[config.mk]
export PLATFORM = asap7
export DESIGN_NAME = fetch_queue_unit
export DESIGN_NICKNAME = d
export VERILOG_FILES = /design/src/rtl/fetch_queue_unit.sv
export SDC_FILE = /design/constraint.sdc
export NUM_CORES = 1
export LEC_CHECK = 0
export ABC_AREA = 1
export BUFFER_PORTS_ARGS = -buffer_cell BUFx2_ASAP7_75t_R
export CAP_MARGIN = 5
export CORE_UTILIZATION = 45
export CORNER = BC
export DETAILED_ROUTE_END_ITERATION = 8
export PLACE_DENSITY = 0.74
export SYNTH_ARGS = -nofsm -noshare
export SYNTH_HDL_FRONTEND = slang
export SYNTH_SLANG_ARGS = --single-unit
export TNS_END_PERCENT = 10
[constraint.sdc]
# times in ps, capacitances in fF
create_clock -name CLOCK -period 220 [get_ports CLOCK]
set_clock_uncertainty 20 [all_clocks]
set_input_delay 44 -clock CLOCK [delete_from_list [all_inputs] [get_ports CLOCK]]
set_output_delay 44 -clock CLOCK [all_outputs]
set_load 1 [all_outputs]
[src/rtl/fetch_queue_unit.sv]
// Instruction fetch stage: drives the PC, issues req/ack instruction reads and
// queues {pc, instr} pairs for decode. Optional FETCH_MISALIGN_CHECK_EN adds a sticky fault.
module fetch_queue_unit #(
    parameter int unsigned DEPTH = 4,
    parameter int unsigned CW    = 3
) (
    input  logic          CLOCK,
    input  logic          RESET,
    input  logic [63:0]   pc_in,
    output logic          pc_write,
    output logic [63:0]   pc_next,
    output logic          imem_req,
    output logic [63:0]   imem_addr,
    input  logic          imem_ack,
    input  logic [31:0]   imem_rdata,
    input  logic          branch_taken,
    input  logic [63:0]   branch_target,
    output logic          if_valid,
    input  logic          if_ready,
    output logic [31:0]   if_instr,
    output logic [63:0]   if_pc,
    output logic [CW-1:0] count,
    output logic          fetch_fault
);

    localparam int unsigned PW = (DEPTH > 1) ? $clog2(DEPTH) : 1;
    localparam logic [CW-1:0] FULL = CW'(DEPTH);

    typedef enum logic [1:0] {IDLE, REQ, ADV, DROP} state_t;

    typedef struct packed {
        logic [63:0] pc;
        logic [31:0] instr;
    } fq_entry_t;

    state_t      state_q, state_d;
    logic        req_d, pc_write_d, push, pop, set_fault, misalign;
    logic [63:0] addr_d, pc_next_d;
    fq_entry_t   mem [DEPTH];
    logic [PW-1:0] rd_ptr, wr_ptr;

`ifdef FETCH_MISALIGN_CHECK_EN
    // A sticky fault keeps the FSM parked in IDLE until a redirect.
    assign misalign = (pc_in[1:0] != 2'b00) || fetch_fault;

    always_ff @(posedge CLOCK) begin
        if (RESET)             fetch_fault <= 1'b0;
        else if (branch_taken) fetch_fault <= 1'b0;
        else if (set_fault)    fetch_fault <= 1'b1;
    end
`else
    logic unused_cfg;
    assign misalign    = 1'b0;
    assign fetch_fault = 1'b0;
    assign unused_cfg  = ^{pc_in[1:0], set_fault};
`endif

    // Next-state and registered-output decode; redirects take priority.
    always_comb begin
        state_d    = state_q;
        req_d      = imem_req;
        addr_d     = imem_addr;
        pc_write_d = 1'b0;
        pc_next_d  = pc_next;
        push       = 1'b0;
        set_fault  = 1'b0;
        case (state_q)
            IDLE: begin
                if (branch_taken) begin
                    pc_write_d = 1'b1;
                    pc_next_d  = branch_target;
                    state_d    = ADV;
                end else if (misalign) begin
                    set_fault = 1'b1;
                end else if (count < FULL) begin
                    req_d   = 1'b1;
                    addr_d  = {pc_in[63:2], 2'b00};
                    state_d = REQ;
                end
            end
            REQ: begin
                if (branch_taken) begin
                    pc_write_d = 1'b1;
                    pc_next_d  = branch_target;
                    if (imem_ack) begin
                        req_d   = 1'b0;
                        state_d = ADV;
                    end else begin
                        state_d = DROP;
                    end
                end else if (imem_ack) begin
                    push       = 1'b1;
                    req_d      = 1'b0;
                    pc_write_d = 1'b1;
                    pc_next_d  = imem_addr + 64'd4;
                    state_d    = ADV;
                end
            end
            ADV: begin
                if (branch_taken) begin
                    pc_write_d = 1'b1;
                    pc_next_d  = branch_target;
                end else begin
                    state_d = IDLE;
                end
            end
            DROP: begin
                if (branch_taken) begin
                    pc_write_d = 1'b1;
                    pc_next_d  = branch_target;
                end
                // A redirect landing with the ack still needs its ADV cycle.
                if (imem_ack) begin
                    req_d   = 1'b0;
                    state_d = branch_taken ? ADV : IDLE;
                end
            end
            default: state_d = IDLE;
        endcase
    end

    always_ff @(posedge CLOCK) begin
        if (RESET) begin
            state_q   <= IDLE;
            imem_req  <= 1'b0;
            imem_addr <= 64'd0;
            pc_write  <= 1'b0;
            pc_next   <= 64'd0;
        end else begin
            state_q   <= state_d;
            imem_req  <= req_d;
            imem_addr <= addr_d;
            pc_write  <= pc_write_d;
            pc_next   <= pc_next_d;
        end
    end

    // Fetch queue; a redirect flushes it and voids any same-cycle pop.
    assign if_valid = (count != '0);
    assign if_instr = mem[rd_ptr].instr;
    assign if_pc    = mem[rd_ptr].pc;
    assign pop      = if_valid && if_ready && !branch_taken;

    always_ff @(posedge CLOCK) begin
        if (RESET || branch_taken) begin
            rd_ptr <= '0;
            wr_ptr <= '0;
            count  <= '0;
        end else begin
            if (push) wr_ptr <= wr_ptr + PW'(1);
            if (pop)  rd_ptr <= rd_ptr + PW'(1);
            if (push && !pop)      count <= count + CW'(1);
            else if (!push && pop) count <= count - CW'(1);
        end
    end

    always_ff @(posedge CLOCK) begin
        if (push && !RESET) mem[wr_ptr] <= '{pc: imem_addr, instr: imem_rdata};
    end

endmodule

## After elaboration in Yosys (flattened, before gate mapping)

Memory sizes are Yosys's and may differ from the RTL's. A register that Yosys moved wholly into a read port is not among the register bits.
Cells that the tools add are included.

| operators by class | value |
|---|---|
| add/sub/neg operators | 5 |
| order comparisons | 1 |
| equality and inequality tests | 11 |
| muxes and demuxes | 29 |
| bitwise operators | 1 |
| reductions and logical operators | 20 |

Operators with widths:

| kind | count |
|---|---|
| $mux W64 | 3 |
| $pmux W64 S2 | 1 |
| $add A64 B3 Y64 const B | 1 |
| $mux W2 | 9 |
| $mux W1 | 11 |
| $ne A2 B2 Y1 const B | 4 |
| $pmux W2 S4 | 1 |
| $reduce_and A4 Y1 | 2 |
| $mux W3 | 2 |
| $ne A3 B3 Y1 const B | 2 |
| $logic_and A1 B1 Y1 | 5 |
| $add A2 B1 Y2 const B | 2 |
| $eq A2 B2 Y1 const B | 2 |
| $logic_not A1 Y1 | 4 |
| $ne A2 B1 Y1 const B | 2 |
| $pmux W1 S2 | 2 |
| $reduce_bool A2 Y1 | 2 |
| $add A3 B1 Y3 const B | 1 |
| $lt A3 B3 Y1 const B | 1 |
| $reduce_and A3 Y1 | 1 |
| $reduce_bool A3 Y1 | 1 |
| $reduce_or A3 Y1 | 1 |
| $sub A3 B1 Y3 const B | 1 |
| $eq A2 B1 Y1 const B | 1 |
| 5 further kinds | 5 |

| word-level totals | value |
|---|---|
| register bits after elaboration | 137 |
| RAM bits | 376 |
| input port bits | 165 |
| output and inout port bits | 231 |
| memories kept | 1 |

Memory list:

| name | depth | bits a word | rd ports | clocked after Yosys merged registers in | write ports | line | text |
|---|---|---|---|---|---|---|---|
| mem | 4 | 94 | 1 | 1 | 1 | 39 | `fq_entry_t mem [DEPTH];` |

## Depth between registers and ports, before layout

Gate-level depths: netlist (run 1).

| depth | value |
|---|---|
| depth in word-level cells | 7 |
| mapped depth | 11 |

## Least setup slack after synthesis (run 1)

OpenSTA, ideal clock, no wires.

| timing | value |
|---|---|
| kind | reg-to-reg |
| from | register state_q[1] |
| to | register count[2] |
| arrival time | 201.5 ps |
| data required time | 184.7 ps |
| path slack | -16.8 ps |
| cell stages (with the launch flop) | 12 |
| path buffers | 0 |
| cell sequence | DFFHQNx1 INVx2 NOR2x2 NAND2x2 NOR2x2 NAND2x1 INVx1 FAx1 NOR2x1 OAI21x1 NAND2x1 NOR2x1 |

| between the ends | value |
|---|---|
| word-level cells in the longest chain between the ends | 5 |

RTL lines:

| item | line | text |
|---|---|---|
| from (decl) | 36 | `state_t state_q, state_d;` |
| from (signal assigned) | 130 | `state_q <= state_d;` |
| $eq A2 B1 Y1 * | 67 | `case (state_q)` |
| $mux W1 * | 67 |  |
| $logic_not A1 Y1 | 153 | `else if (!push && pop) count <= count - CW'(1);` |
| $logic_and A1 B1 Y1 | 153 |  |
| $reduce_bool A2 Y1 (no source line) | n/a |  |
| to (signal assigned) | 152 | `if (push && !pop) count <= count + CW'(1);` |
| to (signal assigned) | 153 |  |
| to (decl) | 22 | `output logic [CW-1:0] count,` |

Every way passes the cells marked *; elsewhere a longest branch is shown, timed or not.
A chain may end at the register's enable or synchronous reset.

==> results of run 1 <==
state kept, by name, summed over array words and instances, names as in the netlist, named ones only:
name / flops
count: 3
imem_addr: 62
imem_req: 1
mem: 376
pc_next: 64
pc_write: 1
rd_ptr: 2
state_q: 2
wr_ptr: 2
layout make-up:
type / count / share of cell area [%]
Timing Repair Buffer: 1322 / 22.7
Tap cell: 263 / 1.60
Clock inverter: 10 / 0.395
Multi-Input combinational cell: 2014 / 39.7
Tie cell: 5 / 0.0456
Clock buffer: 41 / 2.38
Inverter: 173 / 1.83
Sequential cell: 515 / 31.3
through the flow:
stage | cells | setup WS, ps
4_1_cts | 4343 | -95.2
6_report | 4343 | -100
3_3_place_gp | 3666 | -14.3
5_1_grt | 4343 | -104
2_1_floorplan | 2947 | -9.98
3_5_place_dp | 3666 | -15.3
worst paths after layout:
check / cells after the start / start / slack (ps) / endpoint
worst max-delay path: 6 / register / -100 / if_pc[6]
worst min-delay path: 5 / pc_in[54] / 5 / imem_addr[54]$_SDFFE_PP0P_
worst max register to register: 9 / state_q[1]$_SDFFE_PP0P_ / -18 / mem[0][5]$_DFFE_PP_
worst min register to register: 1 / rd_ptr[1]$_SDFFE_PP0P_ / 25 / rd_ptr[1]$_SDFFE_PP0P_
timing repair:
action | in CTS | in global routing
resized for setup | 59 | 102
hold buffers | 626 | 0
endpoints found under the setup margin | 501 | 600
pin swaps | 0 | 4
hold endpoints to repair | 265 | 0
critical path: cells and delay by family, from the launching register on:
family          cells  cell delay (ps)
compound gates      2               41
simple gates        1               12
flops               1               57
buf+inv             3               57
placed cells by master (no fill, tap or decap), drive strengths merged:
| cell | instances |
|---|---|
| FA | 1 |
| MAJ | 1 |
| AO32 | 4 |
| BUF | 1363 |
| OA21 | 442 |
| AOI221 | 1 |
| TIELO | 5 |
| CKINVDC | 3 |
| NAND2 | 751 |
| NAND3 | 15 |
| INV | 180 |
| AND3 | 18 |
| AO21 | 418 |
| OR2 | 1 |
| OR4 | 3 |
| NOR2 | 140 |
| OA211 | 64 |
| AND2 | 30 |
| OR5 | 1 |
| AOI21 | 61 |
| OAI21 | 61 |
| NOR3 | 1 |
| DFFHQN | 515 |
| XOR2 | 1 |
routing by layer:
metal	up-vias	track usage [%]	part of all wire (%)
M5	6	2.80	3.8
M4	373	3.03	10
M3	1967	27.8	50
M2	16500	28.8	36
M6	4	0.0267	0.019
M1	11800	-	-
M7	-	0.0834	0.068
power breakdown:
group          leakage [nW]  switching [mW]  internal, mW
combinational           253            1.43          1.99
sequential             71.3           0.353          4.29
clock                  12.5            1.36          1.53
Yosys cell counts (5+ instances only):
cell	instances	area, sq um
BUFx2	194	14.1
OA211x2	64	7.46
OAI21x1	61	7.12
AOI21x1	61	7.12
NAND3x1	15	2.41
NOR2x2	6	0.875
BUFx6f	16	2.33
BUFx3	26	2.27
NOR2x1	134	11.7
OA21x2	442	45.1
AO21x1	418	36.6
NAND2x2	5	0.729
AND2x2	30	2.62
INVx1	168	7.35
DFFHQNx1	515	150
AND3x1	17	1.49
NAND2x1	746	65.3
cell families after synthesis:
logic type               synth area share, %
AND/OR/NAND/NOR                         23.4
buffers and inverters                   7.31
AO/OA/AOI/OAI                           28.3
XOR/XNOR                              0.0436
flip-flops                              40.9
adder cells (fa/ha/maj)               0.0912
other                                 0.0119
==> impl_metrics.toml, run 1 <==
[sta]
fin_ws_ps = -100
finalSetupTns_ps = -13532
relSlewSlack_pct = 73.7
fin_hold_ws_ps = 4.61
finalCritPeriodShare_pct = 146
slew_viol_final = 0
post-route-min-period_ps = 320
worstMarginPinSlew_ps = 84.1
rsz0062_at_grt = "true"
max_clock_freq_mhz = 3120
hold_viol_final = 0
setup_viol = 566

[power_and_ir_drop]
p_total_mw = 11.0
powerDensity_mw_per_mm2 = 22800
ir_drop_uv = 10500
cellLeakagePower_nw = 337

[outcome]
violations = "negative setup slack"
outcome = "complete, but fails checks"

[worst_setup_path]
worstPathCellList = "BUFx12f, BUFx10, AO21x1, AO21x1, NAND2x1, BUFx2"
critPathRequiredTime_ps = 156
crit_arrival_ps = 256
cp-start-kind = "register"
crit_top_cell = "AO21x1"
cp_max_fo = 30
crit_type = "reg2out"
max_stage_delay_ps = 57
cp_slowest_cell = "DFFHQNx3"
cp-end-kind = "output port"

[logic_synthesis]
synth_cell_types = 31
syn_inst = 2943
asyncSetResetFlopFracSynth_pct = 0
synth_seq_area_share_pct = 40.9
avgSynthCellArea_sq_um = 0.125
syn_area_sq_um = 368
synth_flop_cell = "DFFHQNx1"
synth.yosys.warnings = 1
ys_ff_latch = 515

[global_routing]
grt_pass1_wl_mm = 15.4
grt_pass1_vias = 28200
grt_max_degree = 37
track_usage_pct = 12.9
grt-ovfl-total = 0

[layout]
diodes = 0
fin_util_pct = 59.4
drive_above_1_share_pct = 48.3
final_area_sq_um = 480
num-fill-cells = 3783
seq_area_sq_um = 150
multiInputGateArea_sq_um = 191
syn_to_final_growth_pct = 30.5
nets = 4225

[place]
hpwl_mm = 6.92
place_congestion = 0.590
place.port_buffers = 388
placed_cell_area_sq_um = 417

[clock_network]
clkTransAtPathRegs_ps = 16
insertion_delay_ps = 81
cts_buffers = 28
clock-sinks = 515
cts_max_level = 1
postCtsSetupBuffers = 0
root_buffer = "BUFx8"
clk_path_buf_depth = 3
tritoncts = "done"

[die]
die_w_microns = 30.6
std_cell_rows = 105
die_h_microns = 30.6
coreArea_sq_um = 808
dieArea_sq_um = 935
start_util_pct = 45.5
ioPinCount = 396

[routing]
wl_m2_mm = 3.70
drc = 0
vias_per_cell = 7.07
drtIter0Drc = 498
wl_m3_mm = 5.16
m4WireLength_mm = 1.07
drtPass1Iterations = 4
wl_mm = 10.3
routedWlPerCell_microns = 2.38
ant_nets = 0
via_count = 30700

[hold_path]
hp-class = "in2reg"

[job]
cap_violations = 0
Power figures use the tool's default switching activity.
==> run 2: changes to the inputs <==
--- a/config.mk
+++ b/config.mk
@@ -10,6 +10,7 @@
 export CAP_MARGIN = 5
 export CORE_UTILIZATION = 45
 export CORNER = BC
+export CTS_BUF_LIST = BUFx4_ASAP7_75t_R BUFx8_ASAP7_75t_R
 export DETAILED_ROUTE_END_ITERATION = 8
 export PLACE_DENSITY = 0.74
 export SYNTH_ARGS = -nofsm -noshare
==> impl_metrics.toml, run 2 (same netlist as run 1, synthesis figures left out) <==
[worst_setup_path]
cpLargestDelayFamily = "buffers and inverters"
critPathRequiredTime_ps = 156
max_stage_delay_ps = 57
cp_max_fo = 30
crit_type = "reg2out"
cp-end-kind = "output port"
crit_top_cell = "AO21x1"
worstPathCellList = "BUFx12f, BUFx10, AO21x1, AO21x1, NAND2x1, BUFx2"
r2r-start = "state_q[1]$_SDFFE_PP0P_"
critPathBufInv = 3
crit_arrival_ps = 241
cp-start-kind = "register"
cp_slowest_cell = "DFFHQNx3"

[layout]
final_cell_mix = "BUFx2, NAND2x1, DFFHQNx1"
syn_to_final_growth_pct = 28.6
regMostFlops = "mem"
nets = 4098
largest_reg_flops = 376
reg.largest.list = "mem (376), pc_next (64), imem_addr (62)"
final_common_cell = "BUFx2"
final_area_sq_um = 473
drive_above_1_share_pct = 47.5
diodes = 0

[die]
die_h_microns = 30.6
die_w_microns = 30.6
dieArea_sq_um = 935
coreArea_sq_um = 808
start_util_pct = 45.5
ioPinCount = 396
std_cell_rows = 105

[place]
place_congestion = 0.590
place.port_buffers = 388
hpwl_mm = 6.92
post-place-ws_ps = -15.3
placed_cell_area_sq_um = 417

[clock_network]
cts_max_level = 2
postCtsSetupBuffers = 0
root_buffer = "BUFx8"
clk_path_buf_depth = 3
clkTransAtPathRegs_ps = 13
tritoncts = "done"
insertion_delay_ps = 70
cts_buffers = 59
clock-sinks = 515

[routing]
m4WireLength_mm = 1.07
highest_layer = "M7"
vias_per_cell = 7.06
wl_m3_mm = 4.85
ant_nets = 0
drtIter0Drc = 484
via_count = 29900
drtPass1Iterations = 4
drc = 0
routedWlPerCell_microns = 2.34
wl_mm = 9.92
wl_m2_mm = 3.61

[hold_path]
hp-class = "in2reg"
hold_start = "imem_rdata[31]"

[job]
cap_violations = 0

[outcome]
outcome = "complete, but fails checks"
violations = "negative setup slack"

[global_routing]
grt-ovfl-total = 0
track_usage_pct = 12.5
grt_max_degree = 37
grt_pass1_vias = 27500
grt_pass1_wl_mm = 14.8

[sta]
post-route-min-period_ps = 305
finalSetupTns_ps = -9701
fin_ws_ps = -84.8
fin_hold_ws_ps = 7.48
slew_viol_final = 0
setup_viol = 500
worstMarginPinSlew_ps = 79.3
finalCritPeriodShare_pct = 139
rsz0062_at_grt = "true"
hold_viol_final = 0
max_clock_freq_mhz = 3280
relSlewSlack_pct = 75.2

[power_and_ir_drop]
powerDensity_mw_per_mm2 = 23400
cellLeakagePower_nw = 333
ir_drop_uv = 7270
[run 2: changes by cell type in the layout (fill, tap and decap cells not counted), moves of 14 or more]
| cell | previous run | this run |
|---|---|---|
| BUFx6f | 109 | 131 |
| BUFx8 | 3 | 71 |
| BUFx16f | 25 | 0 |
| BUFx2 | 990 | 824 |
| INVx1 | 145 | 131 |
| BUFx4 | 0 | 24 |
[run 2: area by class of cell]
class | instances | area (sq um)
tie | 5 | 0.219
timing repair buffer | 1164 | 98.5
sequential | 515 | 151
inverter | 173 | 9.46
fill | 3938 | 336
tap | 263 | 7.67
clock buffer | 95 | 14.9
multi-input combinational | 2014 | 191
clock inverter | 11 | 0.816
[run 2: repair_timing]
| action | CTS | global route |
|---|---|---|
| gates resized for setup | 180 | 60 |
| hold buffers | 468 | 0 |
| endpoints found under the setup margin | 394 | 602 |
| pin swaps | 0 | 5 |
| endpoints found under the hold margin | 261 | 0 |
[run 2: path summary, 6_finish.rpt]
path / to / slack [ps] / cells past startpoint
max reg2reg: mem[0][78]$_DFFE_PP_ / -13 / 9
min reg2reg: rd_ptr[1]$_SDFFE_PP0P_ / 24 / 1
min: mem[0][31]$_DFFE_PP_ / 7 / 5
max: if_pc[10] / -85 / 6
[run 2: stage by stage]
stage / power [mW] / cells / util (%)
floorplan: 6.86 / 2947 / -
global placement: 7.81 / 3666 / 51.5
detailed placement: 7.82 / 3666 / 51.5
CTS: 11.1 / 4240 / 58.3
global route: 11.4 / 4240 / 58.5
finish: 11.1 / 4240 / 58.5
[run 2: routing by layer]
layer,vias up,global-route usage [%]
M1,11600,-
M2,16100,27.9
M3,1885,26.1
M4,360,3.49
M5,2,3.06
M6,2,0
M7,-,0.0417
[run 2: worst min-delay path, cell delays in order]
cell	delay [ps]
BUFx2	10
BUFx2	12
BUFx2	12
BUFx2	15
OA21x2	17
[run 2: where the power goes]
part | internal [mW] | switching, mW
clock | 1.73 | 1.30
combinational | 1.98 | 1.41
sequential | 4.31 | 0.353
==> run 3: changes to the inputs <==
==> constraint.sdc (replaced) <==
# times in ps, capacitances in fF
create_clock -name CLOCK -period 266 [get_ports CLOCK]
set_clock_uncertainty 20 [all_clocks]
set_input_delay 53.2 -clock CLOCK [delete_from_list [all_inputs] [get_ports CLOCK]]
set_output_delay 53.2 -clock CLOCK [all_outputs]
set_load 1 [all_outputs]
==> impl_metrics.toml, run 3 (same netlist as run 1, synthesis figures left out) <==
[outcome]
outcome = "complete, but fails checks"
violations = "negative setup slack"

[place]
placed_cell_area_sq_um = 402
post-place-ws_ps = 11.0
place_congestion = 0.591
hpwl_mm = 6.59
place_inst = 3499
place.port_buffers = 388

[routing]
routedWlPerCell_microns = 2.44
via_count = 29300
drtPass1Iterations = 4
drc = 0
vias_per_cell = 7.24
wl_mm = 9.90
drtIter0Drc = 562
ant_nets = 0

[worst_setup_path]
cp_max_fo = 19
crit_type = "reg2out"
r2r-start = "state_q[1]$_SDFFE_PP0P_"
cp-start-kind = "register"
cp-end-kind = "output port"
crit_arrival_ps = 245
critPathRequiredTime_ps = 193

[die]
die_h_microns = 30.6
dieArea_sq_um = 935
std_cell_rows = 105
coreArea_sq_um = 808
die_w_microns = 30.6
start_util_pct = 45.5
ioPinCount = 396

[layout]
regMostFlops = "mem"
fin_util_pct = 56.3
final_common_cell = "BUFx2"
fin_cells = 4050
drive_above_1_share_pct = 43.5
reg.largest.list = "mem (376), pc_next (64), imem_addr (62)"
nets = 3904
final_cell_mix = "BUFx2, NAND2x1, DFFHQNx1"
diodes = 0
final_area_sq_um = 455
largest_reg_flops = 376
syn_to_final_growth_pct = 23.9

[sta]
finalCritPeriodShare_pct = 120
worstMarginPinSlew_ps = 105
setup_viol = 94
fin_ws_ps = -52.1
max_clock_freq_mhz = 3140
relSlewSlack_pct = 67.2
fin_hold_ws_ps = 5.56
rsz0062_at_grt = "true"
finalSetupTns_ps = -4389
post-route-min-period_ps = 318
hold_viol_final = 0
slew_viol_final = 0

[clock_network]
clock-sinks = 515
cts_buffers = 60
root_buffer = "BUFx8"
insertion_delay_ps = 72
clkTransAtPathRegs_ps = 12
cts_max_level = 2
clk_path_buf_depth = 3
tritoncts = "done"

[global_routing]
track_usage_pct = 12.3
grt_pass1_vias = 26800
grt-ovfl-total = 0
grt_max_degree = 95
grt_pass1_wl_mm = 14.7

[power_and_ir_drop]
cellLeakagePower_nw = 318
ir_drop_uv = 6400
p_total_mw = 9.06
powerDensity_mw_per_mm2 = 19900

[job]
cap_violations = 0

[hold_path]
hold_start = "imem_rdata[2]"
hp-class = "in2reg"
-- run 3: path summary, 6_finish.rpt --
path	slack [ps]	to	cells past startpoint
worst max-delay path	-52	if_instr[5]	7
worst min-delay path	6	mem[3][2]$_DFFE_PP_	4
worst max register to register	0.03	mem[1][15]$_DFFE_PP_	10
worst min register to register	24	rd_ptr[1]$_SDFFE_PP0P_	1
-- run 3: worst max-delay path: stages (launching register included) --
cell	delay, ps
DFFHQNx3	57
INVx6	14
BUFx12f	18
BUFx12f	16
AO21x1	18
AO21x1	18
NAND2x1	8
BUFx2	14
-- run 3: layout make-up --
class / instances / area (sq um)
fill: 3999 / 353
timing repair buffer: 969 / 82.4
tie: 5 / 0.219
clock buffer: 96 / 15.2
multi-input combinational: 2014 / 191
clock inverter: 15 / 1.34
inverter: 173 / 7.80
tap: 263 / 7.67
sequential: 515 / 150
-- run 3: repair_timing --
action,CTS,global route
hold buffers,415,1
pin swaps,58,6
endpoints found under the hold margin,258,2
setup endpoints to repair,95,98
gates resized for setup,59,9
gates cloned,7,5
setup buffers,6,6
-- run 3: where the power goes --
part           internal [mW]  total, mW  switching [mW]
Clock                   1.47       2.58            1.11
Combinational           1.52       2.60            1.08
Sequential              3.56       3.87           0.315
Total                   6.54       9.06            2.51
-- run 3: routing by layer --
layer  up-vias  GRT usage, %  wire (microns)
M7           -             0               1
M6           2             0               0
M5           2          2.81             339
M4         355          3.12            1090
M3        1900          25.1            4750
M2       15800          29.0            3730
M1       11200             -               -
